The PDK used here is IHP SG13G2 with a modified .lib file: the timing, capacitance and power values were changed, while the .lef, .gds and wire RC files are unchanged. All results below are for the modified .lib, and differ from what the original PDK gives.

==> config.mk <==
export PLATFORM = ihp-sg13g2
export DESIGN_NAME = psram_arbiter
export DESIGN_NICKNAME = d
export VERILOG_FILES = /design/src/rtl/psram_arbiter.sv
export SDC_FILE = /design/constraint.sdc
export NUM_CORES = 1
export LEC_CHECK = 0
export BUFFER_PORTS_ARGS = -buffer_cell sg13g2_buf_2
export CELL_PAD_IN_SITES_DETAIL_PLACEMENT = 1
export CELL_PAD_IN_SITES_GLOBAL_PLACEMENT = 1
export CORE_ASPECT_RATIO = 2
export CORE_UTILIZATION = 24
export CTS_CLUSTER_DIAMETER = 80
export DETAILED_ROUTE_END_ITERATION = 7
export GPL_ROUTABILITY_DRIVEN = 1
export LIB_FILES = /design/modified/sg13g2_stdcell_typ_1p20V_25C.lib
export PLACE_DENSITY_LB_ADDON = 0.1
export SKIP_LAST_GASP = 1
export SYNTH_ARGS = -nofsm -noshare
export SYNTH_HDL_FRONTEND = slang
export SYNTH_SLANG_ARGS = --single-unit
==> constraint.sdc <==
create_clock -name clk -period 2.3 [get_ports clk]
set_input_delay 0.69 -clock clk [delete_from_list [all_inputs] [get_ports clk]]
set_output_delay 0.69 -clock clk [all_outputs]
set_load 0.005 [all_outputs]
==> src/rtl/psram_arbiter.sv <==
// psram_arbiter: round-robin share of two async PSRAM chips among cam0, cam1, mss.
// Define PSRAM_ARB_STATS_EN to add grant counters and a max-wait statistic.
module psram_arbiter #(
  parameter int ADDR_W   = 23,
  parameter int ACC_CYC  = 4,
  parameter int TURN_CYC = 2
) (
  input  logic              clk,
  input  logic              reset,
  input  logic              cam0_req,
  input  logic [ADDR_W-1:0] cam0_addr,
  input  logic [15:0]       cam0_wdata,
  output logic              cam0_ack,
  input  logic              cam1_req,
  input  logic [ADDR_W-1:0] cam1_addr,
  input  logic [15:0]       cam1_wdata,
  output logic              cam1_ack,
  input  logic              mss_req,
  input  logic              mss_we,
  input  logic [1:0]        mss_be,
  input  logic [ADDR_W-1:0] mss_addr,
  input  logic [15:0]       mss_wdata,
  output logic [15:0]       mss_rdata,
  output logic              mss_ack,
  output logic [ADDR_W-2:0] psram_address,
  output logic              psram_ncs0,
  output logic              psram_ncs1,
  output logic              psram_noe0,
  output logic              psram_noe1,
  output logic              psram_nwe,
  output logic [1:0]        psram_nbyte_en,
  output logic [15:0]       psram_dout,
  output logic              psram_dout_oe,
  input  logic [15:0]       psram_din
`ifdef PSRAM_ARB_STATS_EN
  ,
  input  logic              stat_clr,
  output logic [15:0]       stat_cam0,
  output logic [15:0]       stat_cam1,
  output logic [15:0]       stat_mss,
  output logic [15:0]       stat_wait_max
`endif
);

  typedef enum logic [2:0] {
    IDLE, SETUP, ACCESS, HOLD, RECOVER
  } state_t;

  state_t            state;
  logic [1:0]        ptr;
  logic [1:0]        gnt;
  logic [1:0]        pick;
  logic [1:0]        o1;
  logic [1:0]        o2;
  logic              any;
  logic [2:0]        req;
  logic [3:0]        cnt;
  logic              l_we;
  logic              l_chip;
  logic [ADDR_W-1:0] s_addr;
  logic [15:0]       s_wdata;
  logic              s_we;
  logic [1:0]        s_be;

  assign req = {mss_req, cam1_req, cam0_req};

  // first requester at or after ptr, in cam0 -> cam1 -> mss order
  always_comb begin
    o1   = (ptr == 2'd2) ? 2'd0 : ptr + 2'd1;
    o2   = (ptr == 2'd0) ? 2'd2 : ptr - 2'd1;
    any  = |req;
    pick = o2;
    if (req[ptr])
      pick = ptr;
    else if (req[o1])
      pick = o1;
  end

  always_comb begin
    s_addr  = cam0_addr;
    s_wdata = cam0_wdata;
    s_we    = 1'b1;
    s_be    = 2'b11;
    case (pick)
      2'd1: begin
        s_addr  = cam1_addr;
        s_wdata = cam1_wdata;
      end
      2'd2: begin
        s_addr  = mss_addr;
        s_wdata = mss_wdata;
        s_we    = mss_we;
        s_be    = mss_be;
      end
      default: ;
    endcase
  end

  always_ff @(posedge clk) begin
    if (reset) begin
      state          <= IDLE;
      ptr            <= 2'd0;
      gnt            <= 2'd0;
      cnt            <= 4'd0;
      l_we           <= 1'b0;
      l_chip         <= 1'b0;
      cam0_ack       <= 1'b0;
      cam1_ack       <= 1'b0;
      mss_ack        <= 1'b0;
      mss_rdata      <= 16'd0;
      psram_address  <= '0;
      psram_ncs0     <= 1'b1;
      psram_ncs1     <= 1'b1;
      psram_noe0     <= 1'b1;
      psram_noe1     <= 1'b1;
      psram_nwe      <= 1'b1;
      psram_nbyte_en <= 2'b11;
      psram_dout     <= 16'd0;
      psram_dout_oe  <= 1'b0;
    end else begin
      cam0_ack <= 1'b0;
      cam1_ack <= 1'b0;
      mss_ack  <= 1'b0;
      unique case (state)
        IDLE: begin
          if (any) begin
            gnt            <= pick;
            ptr            <= (pick == 2'd2) ? 2'd0 : pick + 2'd1;
            l_we           <= s_we;
            l_chip         <= s_addr[ADDR_W-1];
            psram_address  <= s_addr[ADDR_W-2:0];
            psram_nbyte_en <= ~s_be;
            psram_ncs0     <= s_addr[ADDR_W-1];
            psram_ncs1     <= ~s_addr[ADDR_W-1];
            psram_dout     <= s_wdata;
            psram_dout_oe  <= s_we;
            state          <= SETUP;
          end
        end
        SETUP: begin
          cnt        <= 4'(ACC_CYC - 1);
          psram_nwe  <= ~l_we;
          psram_noe0 <= l_we | l_chip;
          psram_noe1 <= l_we | ~l_chip;
          state      <= ACCESS;
        end
        ACCESS: begin
          if (cnt == 4'd0) begin
            psram_nwe  <= 1'b1;
            psram_noe0 <= 1'b1;
            psram_noe1 <= 1'b1;
            if (!l_we)
              mss_rdata <= psram_din;
            cam0_ack <= (gnt == 2'd0);
            cam1_ack <= (gnt == 2'd1);
            mss_ack  <= (gnt == 2'd2);
            state    <= HOLD;
          end else begin
            cnt <= cnt - 4'd1;
          end
        end
        HOLD: begin
          psram_ncs0     <= 1'b1;
          psram_ncs1     <= 1'b1;
          psram_dout_oe  <= 1'b0;
          psram_nbyte_en <= 2'b11;
          cnt            <= 4'(TURN_CYC - 1);
          state          <= (TURN_CYC == 0) ? IDLE : RECOVER;
        end
        RECOVER: begin
          if (cnt == 4'd0)
            state <= IDLE;
          else
            cnt <= cnt - 4'd1;
        end
        default: state <= IDLE;
      endcase
    end
  end

`ifdef PSRAM_ARB_STATS_EN
  logic        grant;
  logic        busy;
  logic [15:0] wcnt [3];
  logic [15:0] wsel;

  assign grant = (state == IDLE) && any;
  assign busy  = (state == SETUP) || (state == ACCESS) || (state == HOLD);

  always_comb begin
    case (pick)
      2'd1:    wsel = wcnt[1];
      2'd2:    wsel = wcnt[2];
      default: wsel = wcnt[0];
    endcase
  end

  // a requester waits while its req is high and it is not being served
  always_ff @(posedge clk) begin
    if (reset) begin
      for (int i = 0; i < 3; i++)
        wcnt[i] <= 16'd0;
      stat_cam0     <= 16'd0;
      stat_cam1     <= 16'd0;
      stat_mss      <= 16'd0;
      stat_wait_max <= 16'd0;
    end else begin
      for (int i = 0; i < 3; i++) begin
        if (!req[i] || (grant && pick == 2'(i)))
          wcnt[i] <= 16'd0;
        else if (!(busy && gnt == 2'(i)) && wcnt[i] != 16'hFFFF)
          wcnt[i] <= wcnt[i] + 16'd1;
      end
      if (stat_clr) begin
        stat_cam0     <= 16'd0;
        stat_cam1     <= 16'd0;
        stat_mss      <= 16'd0;
        stat_wait_max <= 16'd0;
      end else if (grant) begin
        if (pick == 2'd0 && stat_cam0 != 16'hFFFF)
          stat_cam0 <= stat_cam0 + 16'd1;
        if (pick == 2'd1 && stat_cam1 != 16'hFFFF)
          stat_cam1 <= stat_cam1 + 16'd1;
        if (pick == 2'd2 && stat_mss != 16'hFFFF)
          stat_mss <= stat_mss + 16'd1;
        if (wsel > stat_wait_max)
          stat_wait_max <= wsel;
      end
    end
  end
`endif

endmodule

==> ihp-sg13g2_excerpts/config.mk <==
# Some lines of ihp-sg13g2/config.mk
# The design's config.mk overrides what is set with ?=.
export DONT_USE_CELLS += \
sg13g2_lgcp_1 \
sg13g2_sighold \
sg13g2_slgcp_1 \
sg13g2_dfrbp_2
export IO_PLACER_V ?= Metal2
export IO_PLACER_H ?= Metal3
export MIN_ROUTING_LAYER    ?= Metal2
export MAX_ROUTING_LAYER    ?= Metal5
==> ihp-sg13g2_excerpts/tech.lef <==
# Some lines of ihp-sg13g2/lef/sg13g2_tech.lef
LAYER Metal1
  TYPE ROUTING ;
  DIRECTION HORIZONTAL ;
  PITCH 0.42 ;
  WIDTH 0.16 ;
END Metal1
LAYER Metal2
  TYPE ROUTING ;
  DIRECTION VERTICAL ;
  PITCH 0.48 ;
  WIDTH 0.20 ;
END Metal2
LAYER Metal3
  TYPE ROUTING ;
  DIRECTION HORIZONTAL ;
  PITCH 0.42 ;
  WIDTH 0.20 ;
END Metal3
LAYER Metal4
  TYPE ROUTING ;
  DIRECTION VERTICAL ;
  PITCH 0.48 ;
  WIDTH 0.20 ;
END Metal4
LAYER Metal5
  TYPE ROUTING ;
  DIRECTION HORIZONTAL ;
  PITCH 0.42 ;
  WIDTH 0.20 ;
END Metal5
# Some lines of ihp-sg13g2/lef/sg13g2_stdcell.lef
SITE CoreSite
  CLASS CORE ;
  SIZE 0.48 BY 3.78 ;
END CoreSite
==> ihp-sg13g2_excerpts/setRC.tcl <==
# Some lines of ihp-sg13g2/setRC.tcl
# Resistance in kohm and capacitance in pF, per um of wire. Final timing uses extracted values instead.
set_layer_rc -layer Metal2 -resistance 2.53519E-03 -capacitance 1.69121E-04
set_layer_rc -layer Metal3 -resistance 1.54329E-03 -capacitance 1.82832E-04
set_layer_rc -layer Metal4 -resistance 6.31424E-04 -capacitance 1.66454E-04
set_layer_rc -layer Metal5 -resistance 6.84051E-04 -capacitance 8.57431E-05
set_wire_rc -signal -resistance 2.07259E-03 -capacitance 1.73072E-04
set_wire_rc -clock -resistance 2.48603E-03 -capacitance 1.44812E-04
==> ihp-sg13g2_excerpts/modified/cells.lib <==
/* modified .lib: these are not the original PDK's values */
/* Excerpt of the modified library that the flow read. It holds, for a selection of cell families,
   the type with the most instances after synthesis of the first run. It also covers part of the
   worst setup path after synthesis of the first run. Some of that path's arcs have their delay
   table, with only the index points near the path's slews and loads. Of an arc's conditions, only
   those that set its delay on the path are kept. Further tables are examples, with their first few
   index points only. Everything else is left out. */
/* /design/modified/sg13g2_stdcell_typ_1p20V_25C.lib (modified) */
library (sg13g2_stdcell_typ_1p20V_25C) {
  delay_model : table_lookup;
  capacitive_load_unit (1,pf);
  leakage_power_unit : "1pW";
  time_unit : "1ns";
  voltage_unit : "1V";
  nom_voltage : 1.2;
  power_lut_template (POWER_7x7ds1) {
    variable_1 : input_transition_time;
    variable_2 : total_output_net_capacitance;
  }
  lu_table_template (TIMING_DELAY_7x7ds1) {
    variable_1 : input_net_transition;
    variable_2 : total_output_net_capacitance;
  }
  power_lut_template (passive_POWER_7x1ds1) {
    variable_1 : input_transition_time;
  }
  cell (sg13g2_a21oi_1) {
    area : 9.072;
    cell_leakage_power : 170.571;
    pin (Y) {
      direction : "output";
      function : "!((A1*A2)+B1)";
      timing () {
        related_pin : "A1";
        timing_sense : negative_unate;
        timing_type : combinational;
        cell_rise (TIMING_DELAY_7x7ds1) {
          index_1 ("0.0186, 0.0966, 0.174");
          index_2 ("0.001, 0.0234, 0.039");
          values ( \
            "0.0436265, 0.166194, 0.249924", \
            "0.0675625, 0.196381, 0.280506", \
            "0.080665, 0.22176, 0.306956" \
          );
        }
      }
    }
    pin (A1) {
      direction : "input";
      capacitance : 0.00271253;
    }
    pin (A2) {
      direction : "input";
      capacitance : 0.00274454;
    }
    pin (B1) {
      direction : "input";
      capacitance : 0.00259046;
    }
  }
  cell (sg13g2_and3_1) {
    area : 12.7008;
    cell_leakage_power : 294.791;
    pin (X) {
      direction : "output";
      function : "(A*B*C)";
      timing () {
        related_pin : "A";
        timing_sense : positive_unate;
        timing_type : combinational;
        cell_rise (TIMING_DELAY_7x7ds1) {
          index_1 ("0.0186, 0.0966");
          index_2 ("0.001, 0.0234, 0.039");
          values ( \
            "0.149235, 0.274743, 0.347722", \
            "0.202022, 0.328378, 0.401835" \
          );
        }
      }
    }
    pin (A) {
      direction : "input";
      capacitance : 0.00296679;
    }
    pin (B) {
      direction : "input";
      capacitance : 0.00294186;
    }
    pin (C) {
      direction : "input";
      capacitance : 0.0029513;
    }
  }
  cell (sg13g2_buf_1) {
    area : 7.2576;
    cell_leakage_power : 147.825;
    pin (X) {
      direction : "output";
      function : "A";
    }
    pin (A) {
      direction : "input";
      capacitance : 0.00192388;
    }
  }
  cell (sg13g2_buf_2) {
    area : 9.072;
    pin (X) {
      direction : "output";
      function : "A";
      timing () {
        related_pin : "A";
        timing_sense : positive_unate;
        timing_type : combinational;
        cell_rise (TIMING_DELAY_7x7ds1) {
          index_1 ("0.0186, 0.0966, 0.174");
          index_2 ("0.001, 0.0468");
          values ( \
            "0.0700854, 0.157753", \
            "0.116886, 0.205904", \
            "0.147166, 0.238036" \
          );
        }
      }
    }
    pin (A) {
      direction : "input";
      capacitance : 0.00222637;
    }
  }
  cell (sg13g2_dfrbpq_1) {
    area : 48.9888;
    cell_leakage_power : 750.459;
    pin (Q) {
      direction : "output";
      function : "IQ";
      timing () {
        related_pin : "CLK";
        timing_sense : non_unate;
        timing_type : rising_edge;
        cell_rise (TIMING_DELAY_7x7ds1) {
          index_1 ("0.0186, 0.0966, 0.174");
          index_2 ("0.001, 0.0234, 0.039");
          values ( \
            "0.161001, 0.228203, 0.272818", \
            "0.199699, 0.267493, 0.312228", \
            "0.226139, 0.293807, 0.338531" \
          );
        }
      }
    }
    pin (CLK) {
      direction : "input";
      capacitance : 0.00301895;
      internal_power () {
        rise_power (passive_POWER_7x1ds1) {
          index_1 ("0.0186, 0.0966, 0.174");
          values ( \
            "0.0109363, 0.0105539, 0.01058" \
          );
        }
      }
    }
    pin (D) {
      direction : "input";
      capacitance : 0.00154739;
    }
    pin (RESET_B) {
      direction : "input";
      capacitance : 0.00554446;
    }
    ff (IQ,IQN) {
      clear : "RESET_B'";
      clocked_on : "CLK";
      next_state : "D";
    }
  }
  cell (sg13g2_inv_1) {
    area : 5.4432;
    cell_leakage_power : 69.3035;
    pin (Y) {
      direction : "output";
      function : "!(A)";
      timing () {
        related_pin : "A";
        timing_sense : negative_unate;
        timing_type : combinational;
        cell_rise (TIMING_DELAY_7x7ds1) {
          index_1 ("0.0186, 0.0966");
          index_2 ("0.001, 0.0234, 0.039");
          values ( \
            "0.0331092, 0.136684, 0.206301", \
            "0.0641318, 0.20508, 0.277471" \
          );
        }
      }
    }
    pin (A) {
      direction : "input";
      capacitance : 0.00229396;
    }
  }
  cell (sg13g2_mux4_1) {
    area : 38.1024;
    cell_leakage_power : 827.656;
    pin (X) {
      direction : "output";
      function : "(A0*(!S0*!S1))+(A1*(S0*!S1))+(A2*(!S0*S1))+(A3*(S0*S1))";
      timing () {
        related_pin : "A0";
        timing_sense : positive_unate;
        timing_type : combinational;
        cell_rise (TIMING_DELAY_7x7ds1) {
          index_1 ("0.0186, 0.0966");
          index_2 ("0.001, 0.0234, 0.039");
          values ( \
            "0.169116, 0.267125, 0.322435", \
            "0.209649, 0.307823, 0.363154" \
          );
        }
      }
    }
    pin (A0) {
      direction : "input";
      capacitance : 0.00292152;
    }
    pin (A1) {
      direction : "input";
      capacitance : 0.00289773;
    }
    pin (A2) {
      direction : "input";
      capacitance : 0.0029201;
    }
    pin (A3) {
      direction : "input";
      capacitance : 0.00298495;
    }
    pin (S0) {
      direction : "input";
      capacitance : 0.00866122;
    }
    pin (S1) {
      direction : "input";
      capacitance : 0.00526895;
    }
  }
  cell (sg13g2_nand2_1) {
    area : 7.2576;
    cell_leakage_power : 122.681;
    pin (Y) {
      direction : "output";
      function : "!(A*B)";
      internal_power () {
        related_pin : "B";
        rise_power (POWER_7x7ds1) {
          index_1 ("0.0186, 0.0966");
          index_2 ("0.001, 0.0234, 0.039");
          values ( \
            "0.0028005, 0.00301232, 0.00297688", \
            "0.00258148, 0.00281688, 0.00282434" \
          );
        }
      }
    }
    pin (A) {
      direction : "input";
      capacitance : 0.0023376;
    }
    pin (B) {
      direction : "input";
      capacitance : 0.00241228;
    }
  }
  cell (sg13g2_nand3_1) {
    area : 9.072;
    pin (Y) {
      direction : "output";
      function : "!(A*B*C)";
      timing () {
        related_pin : "C";
        timing_sense : negative_unate;
        timing_type : combinational;
        cell_fall (TIMING_DELAY_7x7ds1) {
          index_1 ("0.0186, 0.0966, 0.174");
          index_2 ("0.001, 0.0234");
          values ( \
            "0.0845836, 0.284919", \
            "0.122681, 0.331169", \
            "0.147836, 0.370271" \
          );
        }
      }
    }
    pin (A) {
      direction : "input";
      capacitance : 0.00233261;
    }
    pin (B) {
      direction : "input";
      capacitance : 0.00243769;
    }
    pin (C) {
      direction : "input";
      capacitance : 0.00241313;
    }
  }
  cell (sg13g2_nor2_1) {
    area : 7.2576;
    cell_leakage_power : 93.7036;
    pin (Y) {
      direction : "output";
      function : "!(A+B)";
    }
    pin (A) {
      direction : "input";
      capacitance : 0.00301027;
    }
    pin (B) {
      direction : "input";
      capacitance : 0.00288987;
    }
  }
  cell (sg13g2_nor3_2) {
    area : 16.3296;
    pin (Y) {
      direction : "output";
      function : "!(A+B+C)";
      timing () {
        related_pin : "A";
        timing_sense : negative_unate;
        timing_type : combinational;
        cell_fall (TIMING_DELAY_7x7ds1) {
          index_1 ("0.0186, 0.0966");
          index_2 ("0.001, 0.0468");
          values ( \
            "0.0386206, 0.11918", \
            "0.0832218, 0.18856" \
          );
        }
      }
    }
    pin (A) {
      direction : "input";
      capacitance : 0.00570209;
    }
    pin (B) {
      direction : "input";
      capacitance : 0.00569428;
    }
    pin (C) {
      direction : "input";
      capacitance : 0.00551613;
    }
  }
  cell (sg13g2_nor4_2) {
    area : 21.7728;
    pin (Y) {
      direction : "output";
      function : "!(A+B+C+D)";
      timing () {
        related_pin : "D";
        timing_sense : negative_unate;
        timing_type : combinational;
        cell_rise (TIMING_DELAY_7x7ds1) {
          index_1 ("0.0186, 0.0966");
          index_2 ("0.001, 0.0468");
          values ( \
            "0.0915309, 0.499674", \
            "0.12721, 0.537331" \
          );
        }
      }
    }
    pin (A) {
      direction : "input";
      capacitance : 0.00570129;
    }
    pin (B) {
      direction : "input";
      capacitance : 0.00565999;
    }
    pin (C) {
      direction : "input";
      capacitance : 0.00561534;
    }
    pin (D) {
      direction : "input";
      capacitance : 0.00547863;
    }
  }
  cell (sg13g2_o21ai_1) {
    area : 9.072;
    cell_leakage_power : 211.489;
    pin (Y) {
      direction : "output";
      function : "!((A1+A2)*B1)";
      timing () {
        related_pin : "B1";
        timing_sense : negative_unate;
        timing_type : combinational;
        when : "(!A1 * A2)";
        cell_rise (TIMING_DELAY_7x7ds1) {
          index_1 ("0.0966, 0.174, 0.3294");
          index_2 ("0.001, 0.0234");
          values ( \
            "0.0594905, 0.175235", \
            "0.0743896, 0.218305", \
            "0.0955059, 0.287475" \
          );
        }
      }
      internal_power () {
        related_pin : "B1";
        rise_power (POWER_7x7ds1) {
          index_1 ("0.0186, 0.0966, 0.174");
          index_2 ("0.001, 0.0234, 0.039");
          values ( \
            "0.00246838, 0.00321691, 0.0032058", \
            "0.00224484, 0.0028729, 0.0029297", \
            "0.00246096, 0.00266206, 0.0028608" \
          );
        }
      }
    }
    pin (A1) {
      direction : "input";
      capacitance : 0.00286582;
    }
    pin (A2) {
      direction : "input";
      capacitance : 0.00283951;
    }
    pin (B1) {
      direction : "input";
      capacitance : 0.00272819;
    }
  }
  cell (sg13g2_or4_2) {
    area : 16.3296;
    cell_leakage_power : 255.127;
    pin (X) {
      direction : "output";
      function : "(A+B+C+D)";
      timing () {
        related_pin : "A";
        timing_sense : positive_unate;
        timing_type : combinational;
        cell_rise (TIMING_DELAY_7x7ds1) {
          index_1 ("0.0186, 0.0966, 0.174");
          index_2 ("0.001, 0.0468, 0.078");
          values ( \
            "0.0699434, 0.138003, 0.177924", \
            "0.110789, 0.179074, 0.218961", \
            "0.140523, 0.210429, 0.250058" \
          );
        }
      }
    }
    pin (A) {
      direction : "input";
      capacitance : 0.00303015;
    }
    pin (B) {
      direction : "input";
      capacitance : 0.00294425;
    }
    pin (C) {
      direction : "input";
      capacitance : 0.00290693;
    }
    pin (D) {
      direction : "input";
      capacitance : 0.00280611;
    }
  }
  cell (sg13g2_tiehi) {
    area : 7.2576;
    cell_leakage_power : 112.068;
    pin (L_HI) {
      direction : "output";
      function : "1";
    }
  }
  cell (sg13g2_xnor2_1) {
    area : 14.5152;
    cell_leakage_power : 348.633;
    pin (Y) {
      direction : "output";
      function : "!(A^B)";
      timing () {
        related_pin : "A";
        timing_sense : non_unate;
        timing_type : combinational;
        cell_rise (TIMING_DELAY_7x7ds1) {
          index_1 ("0.0186, 0.0966, 0.174");
          index_2 ("0.001, 0.0234, 0.039");
          values ( \
            "0.0663632, 0.227426, 0.337143", \
            "0.0999641, 0.266671, 0.376832", \
            "0.120838, 0.300568, 0.41168" \
          );
        }
      }
    }
    pin (A) {
      direction : "input";
      capacitance : 0.00579044;
    }
    pin (B) {
      direction : "input";
      capacitance : 0.00524096;
    }
  }
}
The following results are with the modified .lib, not the original.
; Use of the excerpt's cells after synthesis of the first run
[synth_cells_by_type]
columns = cell_type, count, area_um2
row1 = dfrbpq_1, 77, 3772.1
row2 = o21ai_1, 63, 571.5
row3 = nand2_1, 63, 457.2
row4 = a21oi_1, 45, 408.2
row5 = buf_1, 26, 188.7
row6 = nand3_1, 20, 181.4
row7 = nor2_1, 18, 130.6
row8 = buf_2, 8, 72.6
row9 = inv_1, 8, 43.5
row10 = nor4_2, 5, 108.9
row11 = xnor2_1, 3, 43.5
row12 = and3_1, 2, 25.4
row13 = mux4_1, 1, 38.1
row14 = nor3_2, 1, 16.3
row15 = or4_2, 1, 16.3
row16 = tiehi, 1, 7.3
row17 = types not in the excerpt (16), 80, 1046.8
row18 = total, 422, 7128.6

; Cell delays on the worst setup path before layout of the first run
; Ideal clock, no wire load.
[synth_path_start]
path_kind = input to register
input_arrival_ns = 0.6900
[synth_arcs]
columns = cell_type, pins, edge_in_out, input_transition_ns, output_load_pF, arc_delay_ns, out_arrival_ns
row1 = nor3_2, A->Y, rise->fall, 0.0000, 0.0108, 0.0440, 0.7340
row2 = nor4_2, D->Y, fall->rise, 0.0421, 0.0023, 0.1136, 0.8475
row3 = buf_2, A->X, rise->rise, 0.1266, 0.0225, 0.1708, 1.0183
row4 = and3_1, A->X, rise->rise, 0.0750, 0.0074, 0.2234, 1.2417
row5 = buf_8, A->X, rise->rise, 0.0826, 0.0275, 0.1217, 1.3634
row6 = buf_8, A->X, rise->rise, 0.0375, 0.0252, 0.0932, 1.4566
row7 = nand3_1, C->Y, rise->fall, 0.0336, 0.0026, 0.1068, 1.5634
row8 = o21ai_1, B1->Y, fall->rise, 0.1032, 0.0015, 0.0636, 1.6270
[synth_path_end]
t_arrival_ns = 1.6270
required_ns = 2.1640
path_slack_ns = 0.5370

The following results are with the modified .lib, not the original.
==> reports/metrics.cfg, run 1 <==
[worst_setup_path]
end_kind = flop
worst-r2r-cell-count = 6
r2r-start = state[2]
crit_type = primary input to flop
startpoint = cam0_req
rrSetupSlack_ps = 590
critPathLaunchType = primary input
rr_endpoint = mss_rdata[1]
worstPathRequired_ps = 2530
worstPathArrival_ps = 2090
worstSetupEndpoint = psram_address[14]
path_max_fanout = 8

[yosys]
yosysUniqueCellTypes = 32
synthesis.area_um2 = 7130
syn_inst = 422
ys_seq_elements = 77
syn_avg_cell_area_um2 = 16.9
yosysWarningCount = 1
yosys_most_used_dff = dfrbpq_1
yosysSeqAreaShare_pct = 52.9

[clocking]
ctsHoldBuffers = 0
cts_max_level = 4
clk_latency_ps = 360
clock_sinks = 77
cts.path.max_buffers = 2
clkTransAtPathRegs_ps = 40
cts_tree = done
numCtsBuffers = 17
cts_resized = 0
post-cts-setup-buffers = 0
cts_root_buffer = buf_8

[pwr]
vdd_drop_max_uv = 7470
p_leak_nw = 2180
power.total_mw = 5.41
power_density_nw_per_um2 = 516

[sta]
rsz0062_at_grt = false
slew_headroom_pct = 83.6
fin_hold_ws_ps = 323
setup_ws_ps = 435
finalHoldViolCount = 0
final_max_slew_viol_count = 0
finalSetupViolations = 0
fmax_mhz = 536
drv_fanout = 1
worst_pin_slew_ps = 412
period_share_pct = 81.1
fin_crit_ps = 1860
clock_skew_ps = 6.68
setup_tns_ps = 0

[grt]
grt_max_degree = 17
antenna_found_initial = 0
grt_pass1_wl_mm = 33.6
grt_util_all_layers_pct = 7.05
grt_pass1_vias = 4623
grt_remaining_overflow = 0

[die]
ios = 206
tap_cells = 0
rows = 64
initial_core_util_pct = 24.3
core_um2 = 29400
die_h_um = 279
dieArea_um2 = 43700
die_w_um = 157

[min_path]
hold_class = flop to flop
worstHoldPathCells = 2

[flow_run]
cap_violations = 0

[detailed_routing]
vias = 4114
antenna_left = 0
viasPerCell = 5.48
wl_per_cell_um = 30.9
drt_iter0_markers = 197
drcViolationCount = 0
routed_wl_mm = 23.2
dr.pass1.iters = 4

[place]
preCtsSetupSlack_ps = -0.383
dp_hpwl_mm = 19.6
place_congestion = 0.519
io_buffers = 205

[cells_and_area]
area_growth_pct = 46.9
fin_nets = 891
nFillCells = 2186
drive_gt1_share_pct = 32.2
diodes = 0

[run_status]
violations = max-fanout violations
status = complete, but fails checks

==> synthesized netlist by cell type, types with 2 or more instances <==
master / instances / area, µm²
nand2_1: 63 / 457
nor2_1: 18 / 131
and3_1: 2 / 25.4
nor4_2: 5 / 109
buf_8: 3 / 70.8
dfrbpq_1: 77 / 3770
xnor2_1: 3 / 43.5
a21oi_1: 45 / 408
nor3_1: 5 / 45.4
nand2b_1: 6 / 54.4
o21ai_1: 63 / 572
buf_4: 2 / 29.0
and2_1: 2 / 18.1
buf_1: 26 / 189
nand3_1: 20 / 181
a221oi_1: 41 / 595
a22oi_1: 4 / 43.4
nor2b_1: 5 / 45.4
nor4_1: 5 / 54.4
inv_1: 8 / 43.5
buf_2: 8 / 72.6
==> layout by cell type (no fill, tap or decap), types with 6 or more instances in the layout <==
cell / n
a21oi_1: 45
a221oi_1: 41
buf_1: 59
buf_16: 16
buf_2: 213
dfrbpq_1: 77
inv_1: 8
nand2_1: 63
nand2b_1: 6
nand3_1: 20
nor2_1: 18
o21ai_1: 63
tiehi: 77
==> layout make-up <==
class	instances	area [µm²]	area share, %
Tie cell	77	559	5.34
Inverter	9	50.8	0.485
Sequential cell	77	3770	36.0
Timing Repair Buffer	272	2360	22.5
Clock buffer	20	793	7.57
Multi-Input combinational cell	296	2940	28.0
==> flip-flops by register name (all words and copies together) (netlist names) <==
register,cells
cam1_ack,1
cam0_ack,1
l_chip,1
psram_ncs1,1
gnt,1
psram_ncs0,1
state,3
psram_dout,16
mss_ack,1
l_we,1
psram_noe1,1
cnt,4
psram_address,22
ptr,2
psram_dout_oe,1
psram_nwe,1
mss_rdata,16
psram_noe0,1
psram_nbyte_en,2
==> worst max-delay path, stage by stage <==
cell,delay (ps)
buf_2,110
nand2b_1,130
nand2_1,80
nand2_1,340
buf_2,280
buf_2,180
a221oi_1,180
a21oi_1,100
==> stage by stage <==
stage          instance area [µm²]  util [%]  std cells
2_1_floorplan                 7680         -        498
5_1_grt                      10500      35.6        751
3_5_place_dp                  9680      32.9        731
4_1_cts                      10500      35.6        751
3_3_place_gp                  9680      32.9        731
6_report                     10500      35.6        751
==> cell families after synthesis <==
| logic type | after synthesis | synth area share (%) |
|---|---|---|
| buffers and inverters | 48 | 5.78 |
| xor gates and xnor gates | 4 | 0.814 |
| DFF | 77 | 52.9 |
| muxes | 2 | 0.789 |
| AOI/OAI and AO/OA | 154 | 22.9 |
| and+or+nand+nor | 136 | 16.7 |
| other | 1 | 0.102 |
==> where the power goes <==
part / switching (mW) / total [mW] / internal [mW]
clock: 0.449 / 1.49 / 1.04
combinational: 0.817 / 1.48 / 0.661
sequential: 0.151 / 2.44 / 2.29
==> layer usage <==
layer	track usage, %	vias up	routed length, µm
Metal3	10.8	39	10300
Metal4	0.0610	0	185
Metal1	-	2189	-
Metal2	18.0	1886	12700
Metal5	0	-	0
==> worst min path at each step <==
stage | endpoint | from | slack, ps
floorplan | cam0_ack | gnt[1] | 300
finish | mss_rdata[14] | mss_rdata[14] | 320
CTS | mss_rdata[3] | mss_rdata[3] | 330
detailed placement | mss_rdata[3] | mss_rdata[3] | 310
global route | mss_rdata[6] | mss_rdata[6] | 350
global placement | mss_rdata[3] | mss_rdata[3] | 310
(Power assumes the default switching activity.)
==> inputs of run 2 (changes only) <==
--- a/config.mk
+++ b/config.mk
@@ -5,6 +5,7 @@
 export SDC_FILE = /design/constraint.sdc
 export NUM_CORES = 1
 export LEC_CHECK = 0
+export ABC_AREA = 1
 export BUFFER_PORTS_ARGS = -buffer_cell sg13g2_buf_2
 export CELL_PAD_IN_SITES_DETAIL_PLACEMENT = 1
 export CELL_PAD_IN_SITES_GLOBAL_PLACEMENT = 1
==> constraint.sdc (replaced) <==
create_clock -name clk -period 1.7 [get_ports clk]
set_input_delay 0.51 -clock clk [delete_from_list [all_inputs] [get_ports clk]]
set_output_delay 0.51 -clock clk [all_outputs]
set_load 0.005 [all_outputs]
The following results are with the modified .lib, not the original.
==> reports/metrics.cfg, run 2 <==
[die]
core_um2 = 29600
tap_cells = 0
die_w_um = 158
ios = 206
die_h_um = 280
dieArea_um2 = 44200
initial_core_util_pct = 24.4
rows = 64

[cells_and_area]
layout_commonest_cell = buf_2
largest_registers = psram_address: 22 flops, mss_rdata: 16 flops, psram_dout: 16 flops
layout_common_cells = 220 x buf_2, 92 x a21oi_1, 77 x tiehi, 76 x dfrbpq_1, 70 x inv_1
drive_gt1_share_pct = 35.1
final_area_um2 = 10800
fin_util_pct = 36.3
largest_reg_flops = 22
area_growth_pct = 49.0
nFillCells = 2222
diodes = 0
regMostFlops = psram_address
fin_nets = 954

[sta]
finalHoldViolCount = 0
drv_fanout = 1
fmax_mhz = 645
period_share_pct = 91.2
setup_ws_ps = 150
fin_crit_ps = 1550
final_max_slew_viol_count = 0
slew_headroom_pct = 89.6
clock_skew_ps = 4.06
worst_pin_slew_ps = 261
finalSetupViolations = 0

[worst_setup_path]
crit_slowest_cell = dfrbpq_2
critPathLaunchType = flop
cp_top_family = simple AND/OR/NAND/NOR gates
end_kind = flop
worstPathArrival_ps = 1780
crit_type = flop to flop
path_max_fanout = 8
worstPathRequired_ps = 1930
critPathBufInv = 3
cp_slowest_stage_delay_ps = 240
path_cells = nor2_2 > nand2_2 > a21oi_2 > inv_2 > a21oi_2 > inv_4 > nor2_2 > buf_8 > nand2_2 > a21oi_1

[yosys]
syn_avg_cell_area_um2 = 15.5
ys_seq_elements = 77
yosysSeqAreaShare_pct = 52.2
synth_top_area_share_pct = 52.2
yosysTopAreaCell = dfrbpq_1
yosysUniqueCellTypes = 26
yosys_most_used_dff = dfrbpq_1
synth_commonest_cells = 92 x a21oi_1, 77 x dfrbpq_1, 71 x inv_1
synthesis.area_um2 = 7220
synth_area_leaders = dfrbpq_1 52%, a21oi_1 12%, o21ai_1 5.5%
synth.most_common_cell = a21oi_1
syn_inst = 466
yosysWarningCount = 1

[flow_run]
cap_violations = 0

[pwr]
p_leak_nw = 2160
combPwrFrac_pct = 25.4
p_switching_mw = 1.67
vdd_drop_max_uv = 7390
p_int_mw = 5.13
pwr-share-clk_pct = 29.6
share_seq_of_total_power_pct = 45.0
swShare_pct = 24.5
power_density_nw_per_um2 = 632

[grt]
grt_pass1_vias = 4527
antenna_found_initial = 0
grt_util_all_layers_pct = 6.47
grt_max_degree = 17
grt_pass1_wl_mm = 31.4
grt_remaining_overflow = 0

[detailed_routing]
routed_wl_mm = 21.1
dr.pass1.iters = 4
antenna_left = 0
vias = 4091
viasPerCell = 5.03
drcViolationCount = 0
drt_iter0_markers = 132
wl_per_cell_um = 26.0

[place]
place_congestion = 0.572
dp_hpwl_mm = 18.1
io_buffers = 205
preCtsSetupSlack_ps = -204
dpl_cell_area_um2 = 9880

[clocking]
clock_sinks = 77
cts_root_buffer = buf_8
clk_latency_ps = 360
clkTransAtPathRegs_ps = 40
cts_tree = done
numCtsBuffers = 17
cts.path.max_buffers = 2
cts_max_level = 4
ctsHoldBuffers = 0

[run_status]
status = complete, but fails checks
violations = max-fanout violations

[min_path]
hold_class = flop to flop

run 2: changes by cell type after synthesis, moves of 18 or more:
cell / before / now
inv_1: 8 / 71
nand2_1: 63 / 32
nand2_2: 0 / 25
a21oi_1: 45 / 92
o21ai_1: 63 / 44
a221oi_1: 41 / 23
run 2: power by group through the flow:
stage | clock (mW) | sequential (mW) | combinational [mW]
after floorplan | 0 | 3.06 | 0.951
after CTS | 2.06 | 3.06 | 1.67
after global routing | 2.13 | 3.09 | 1.96
final | 2.01 | 3.06 | 1.73
after detailed placement | 0 | 3.09 | 1.67
after global placement | 0 | 3.08 | 1.63
run 2: worst paths after layout:
kind	from	slack [ps]	depth (start not counted)	end
worst max-delay path	ptr[1]	150	10	psram_address[16]
worst min-delay path	mss_rdata[7]	310	2	mss_rdata[7]
worst max register to register	ptr[1]	150	10	psram_address[16]
worst min register to register	mss_rdata[7]	310	2	mss_rdata[7]
run 2: area by class of cell:
cell class                 count  area, µm²  share of cell area, %
inverter                      78        450                   4.18
tie                           77        559                   5.19
sequential                    77       3770                   35.1
timing repair buffer         282       2490                   23.2
clock buffer                  20        793                   7.37
multi-input combinational    280       2690                   25.0
run 2: worst min-delay path: cells and delay by family, from the launching register on:
kind            cells  cell delay (ps)
compound gates      1               50
buf+inv             1               50
flops               1              180
run 2: cells by family after synthesis:
logic type      count (synthesis)  synth area share [%]
xor+xnor                        1                 0.201
other cells                     1                 0.100
compound gates                180                  25.0
simple gates                   99                  12.0
buf+inv                       108                  10.5
flops                          77                  52.2
run 2: metal layers:
layer	wire length (µm)	track usage [%]
Metal2	10900	15.9
Metal4	168	0
Metal5	0	0
Metal3	10100	10.4
run 2: timing repair:
item	4_1_cts	5_1_grt
endpoints found under the setup margin	0	41
setup buffers	0	5
gates resized for setup	0	10
run 2: stage by stage:
stage | setup TNS [ps] | hold WS, ps | instances | total power, mW
6_report | 0 | 313 | 814 | 6.80
5_1_grt | -117 | 322 | 814 | 7.19
4_1_cts | 0 | 317 | 809 | 6.80
3_5_place_dp | -6990 | 304 | 789 | 4.76
3_3_place_gp | -2860 | 299 | 789 | 4.71
2_1_floorplan | 0 | 290 | 542 | 4.01
==> inputs of run 3 (changes only) <==
==> constraint.sdc (replaced) <==
create_clock -name clk -period 1.5 [get_ports clk]
set_input_delay 0.45 -clock clk [delete_from_list [all_inputs] [get_ports clk]]
set_output_delay 0.45 -clock clk [all_outputs]
set_load 0.005 [all_outputs]
The following results are with the modified .lib, not the original.
==> reports/metrics.cfg, run 3 (same netlist as run 2, synthesis figures left out) <==
[worst_setup_path]
cp_top_family = simple AND/OR/NAND/NOR gates
r2r-start = ptr[0]
path_max_fanout = 7
worst_path_most_repeated_cell = a21oi_2
critPathLaunchType = flop
critPathBufInv = 4
rrSetupSlack_ps = 10
cp.depth = 11
end_kind = flop
cp_slowest_stage_delay_ps = 220
worst-r2r-cell-count = 11
worstPathArrival_ps = 1710
crit_slowest_cell = dfrbpq_2
path_cells = nor2_2 > nand2_2 > a21oi_2 > inv_2 > a21oi_2 > buf_2 > nand2_2 > inv_4 > buf_8 > nand2_1 > a21oi_2
worstPathRequired_ps = 1730
crit_type = flop to flop
rr_endpoint = psram_dout[11]

[sta]
fin_crit_ps = 1490
fin_hold_ws_ps = 295
setup_tns_ps = 0
worst_pin_slew_ps = 256
rsz0062_at_grt = true
drv_fanout = 1
slew_headroom_pct = 89.8
period_share_pct = 99.0
finalHoldViolCount = 0
fmax_mhz = 673
finalSetupViolations = 0
final_max_slew_viol_count = 0
clock_skew_ps = 3.66

[grt]
grt_pass1_wl_mm = 31.9
grt_max_degree = 17
grt_use_metal2_pct = 16.0
metal3_usage_pct = 10.7
grt_util_all_layers_pct = 6.56
grt_remaining_overflow = 0
antenna_found_initial = 0
grt_pass1_vias = 4575
busiest_layer = Metal2
gr-usage-metal4_pct = 0

[detailed_routing]
routed-wl-metal3_mm = 10.3
drt_iter0_markers = 119
viasPerCell = 5.00
drcViolationCount = 0
routed_wl_mm = 21.8
metal2_length_mm = 11.4
vias = 4199
dr.pass1.iters = 4
wl_per_cell_um = 26.0
antenna_left = 0
wl_metal4_um = 203

[cells_and_area]
drive_gt1_share_pct = 42.2
largest_registers = psram_address: 22 flops, mss_rdata: 16 flops, psram_dout: 16 flops
area_growth_pct = 58.5
layout_common_cells = 224 x buf_2, 77 x a21oi_1, 77 x tiehi, 72 x dfrbpq_1, 58 x buf_1
multiInputGateArea_um2 = 2800
nFillCells = 2212
finalNonFillerCells = 839
diodes = 0
regMostFlops = psram_address
fin_util_pct = 38.7
regArea_um2 = 3780
largest_reg_flops = 22
fin_nets = 979
layout_commonest_cell = buf_2

[run_status]
violations = max-fanout violations
status = complete, but fails checks

[place]
dp_hpwl_mm = 18.4
dp_cells = 801
place_congestion = 0.576
io_buffers = 205

[die]
core_um2 = 29600
die_h_um = 280
ios = 206
tap_cells = 0
dieArea_um2 = 44200
die_w_um = 158
initial_core_util_pct = 24.4
rows = 64

[clocking]
clkTransAtPathRegs_ps = 40
clk_latency_ps = 360
cts_root_buffer = buf_8
cts.path.max_buffers = 2
numCtsBuffers = 17
cts_max_level = 4
cts_tree = done
clock_sinks = 77

[min_path]
min_from = cam0_addr[2]
hold_class = primary input to flop
worstHoldPathCells = 3
worst_hold_path.endpoint = psram_address[2]

[pwr]
power.total_mw = 8.05
p_leak_nw = 2090
power_density_nw_per_um2 = 704
vdd_drop_max_uv = 28400

[flow_run]
cap_violations = 0

## run 3: cell types whose count changed in the layout (fill, tap and decap cells not counted), moves of 6 or more
| cell | before | now |
|---|---|---|
| buf_8 | 4 | 19 |
| inv_2 | 5 | 16 |
| buf_4 | 3 | 9 |
| inv_1 | 70 | 55 |
| a21oi_2 | 3 | 18 |
| a21oi_1 | 92 | 77 |
## run 3: metal layers
metal | vias to the layer above | part of all wire [%]
Metal4 | 0 | 0.93
Metal3 | 35 | 47
Metal5 | - | 0
Metal2 | 1847 | 52
Metal1 | 2317 | -
## run 3: area by class of cell
type / count / area share (%)
Clock buffer: 20 / 6.93
Inverter: 78 / 4.36
Multi-Input combinational cell: 280 / 24.5
Sequential cell: 77 / 33.0
Tie cell: 77 / 4.88
Timing Repair Buffer: 307 / 26.3
## run 3: worst min-delay path, cell delays in order
cell and delay [ps]:
buf_2 70, nand2_2 50, a21oi_1 50
## run 3: timing repair
item	CTS	global route
setup buffers	10	10
hold buffers	0	0
endpoints found under the setup margin	53	69
pin swaps	8	40
resized for setup	18	86
## run 3: worst max path at each step
stage | from | end
final | ptr[0] | psram_dout[11]
after CTS | state[0] | cnt[3]
after global routing | ptr[1] | psram_dout[11]
after floorplan | mss_req | psram_address[21]
after global placement | cam0_req | psram_address[20]
after detailed placement | cam0_req | psram_address[6]
## run 3: stage by stage
| step | instance area [µm²] | worst slack, ps |
|---|---|---|
| final | 11400 | 14.3 |
| after global routing | 11400 | -88.9 |
| after CTS | 11000 | -10.2 |
| after detailed placement | 9980 | -379 |
| after global placement | 9980 | -300 |
| after floorplan | 7770 | 11.3 |
## run 3: power by group
part	switching, mW	internal (mW)
Combinational	1.14	1.17
Clock	0.678	1.59
Sequential	0.155	3.32
Total	1.98	6.08
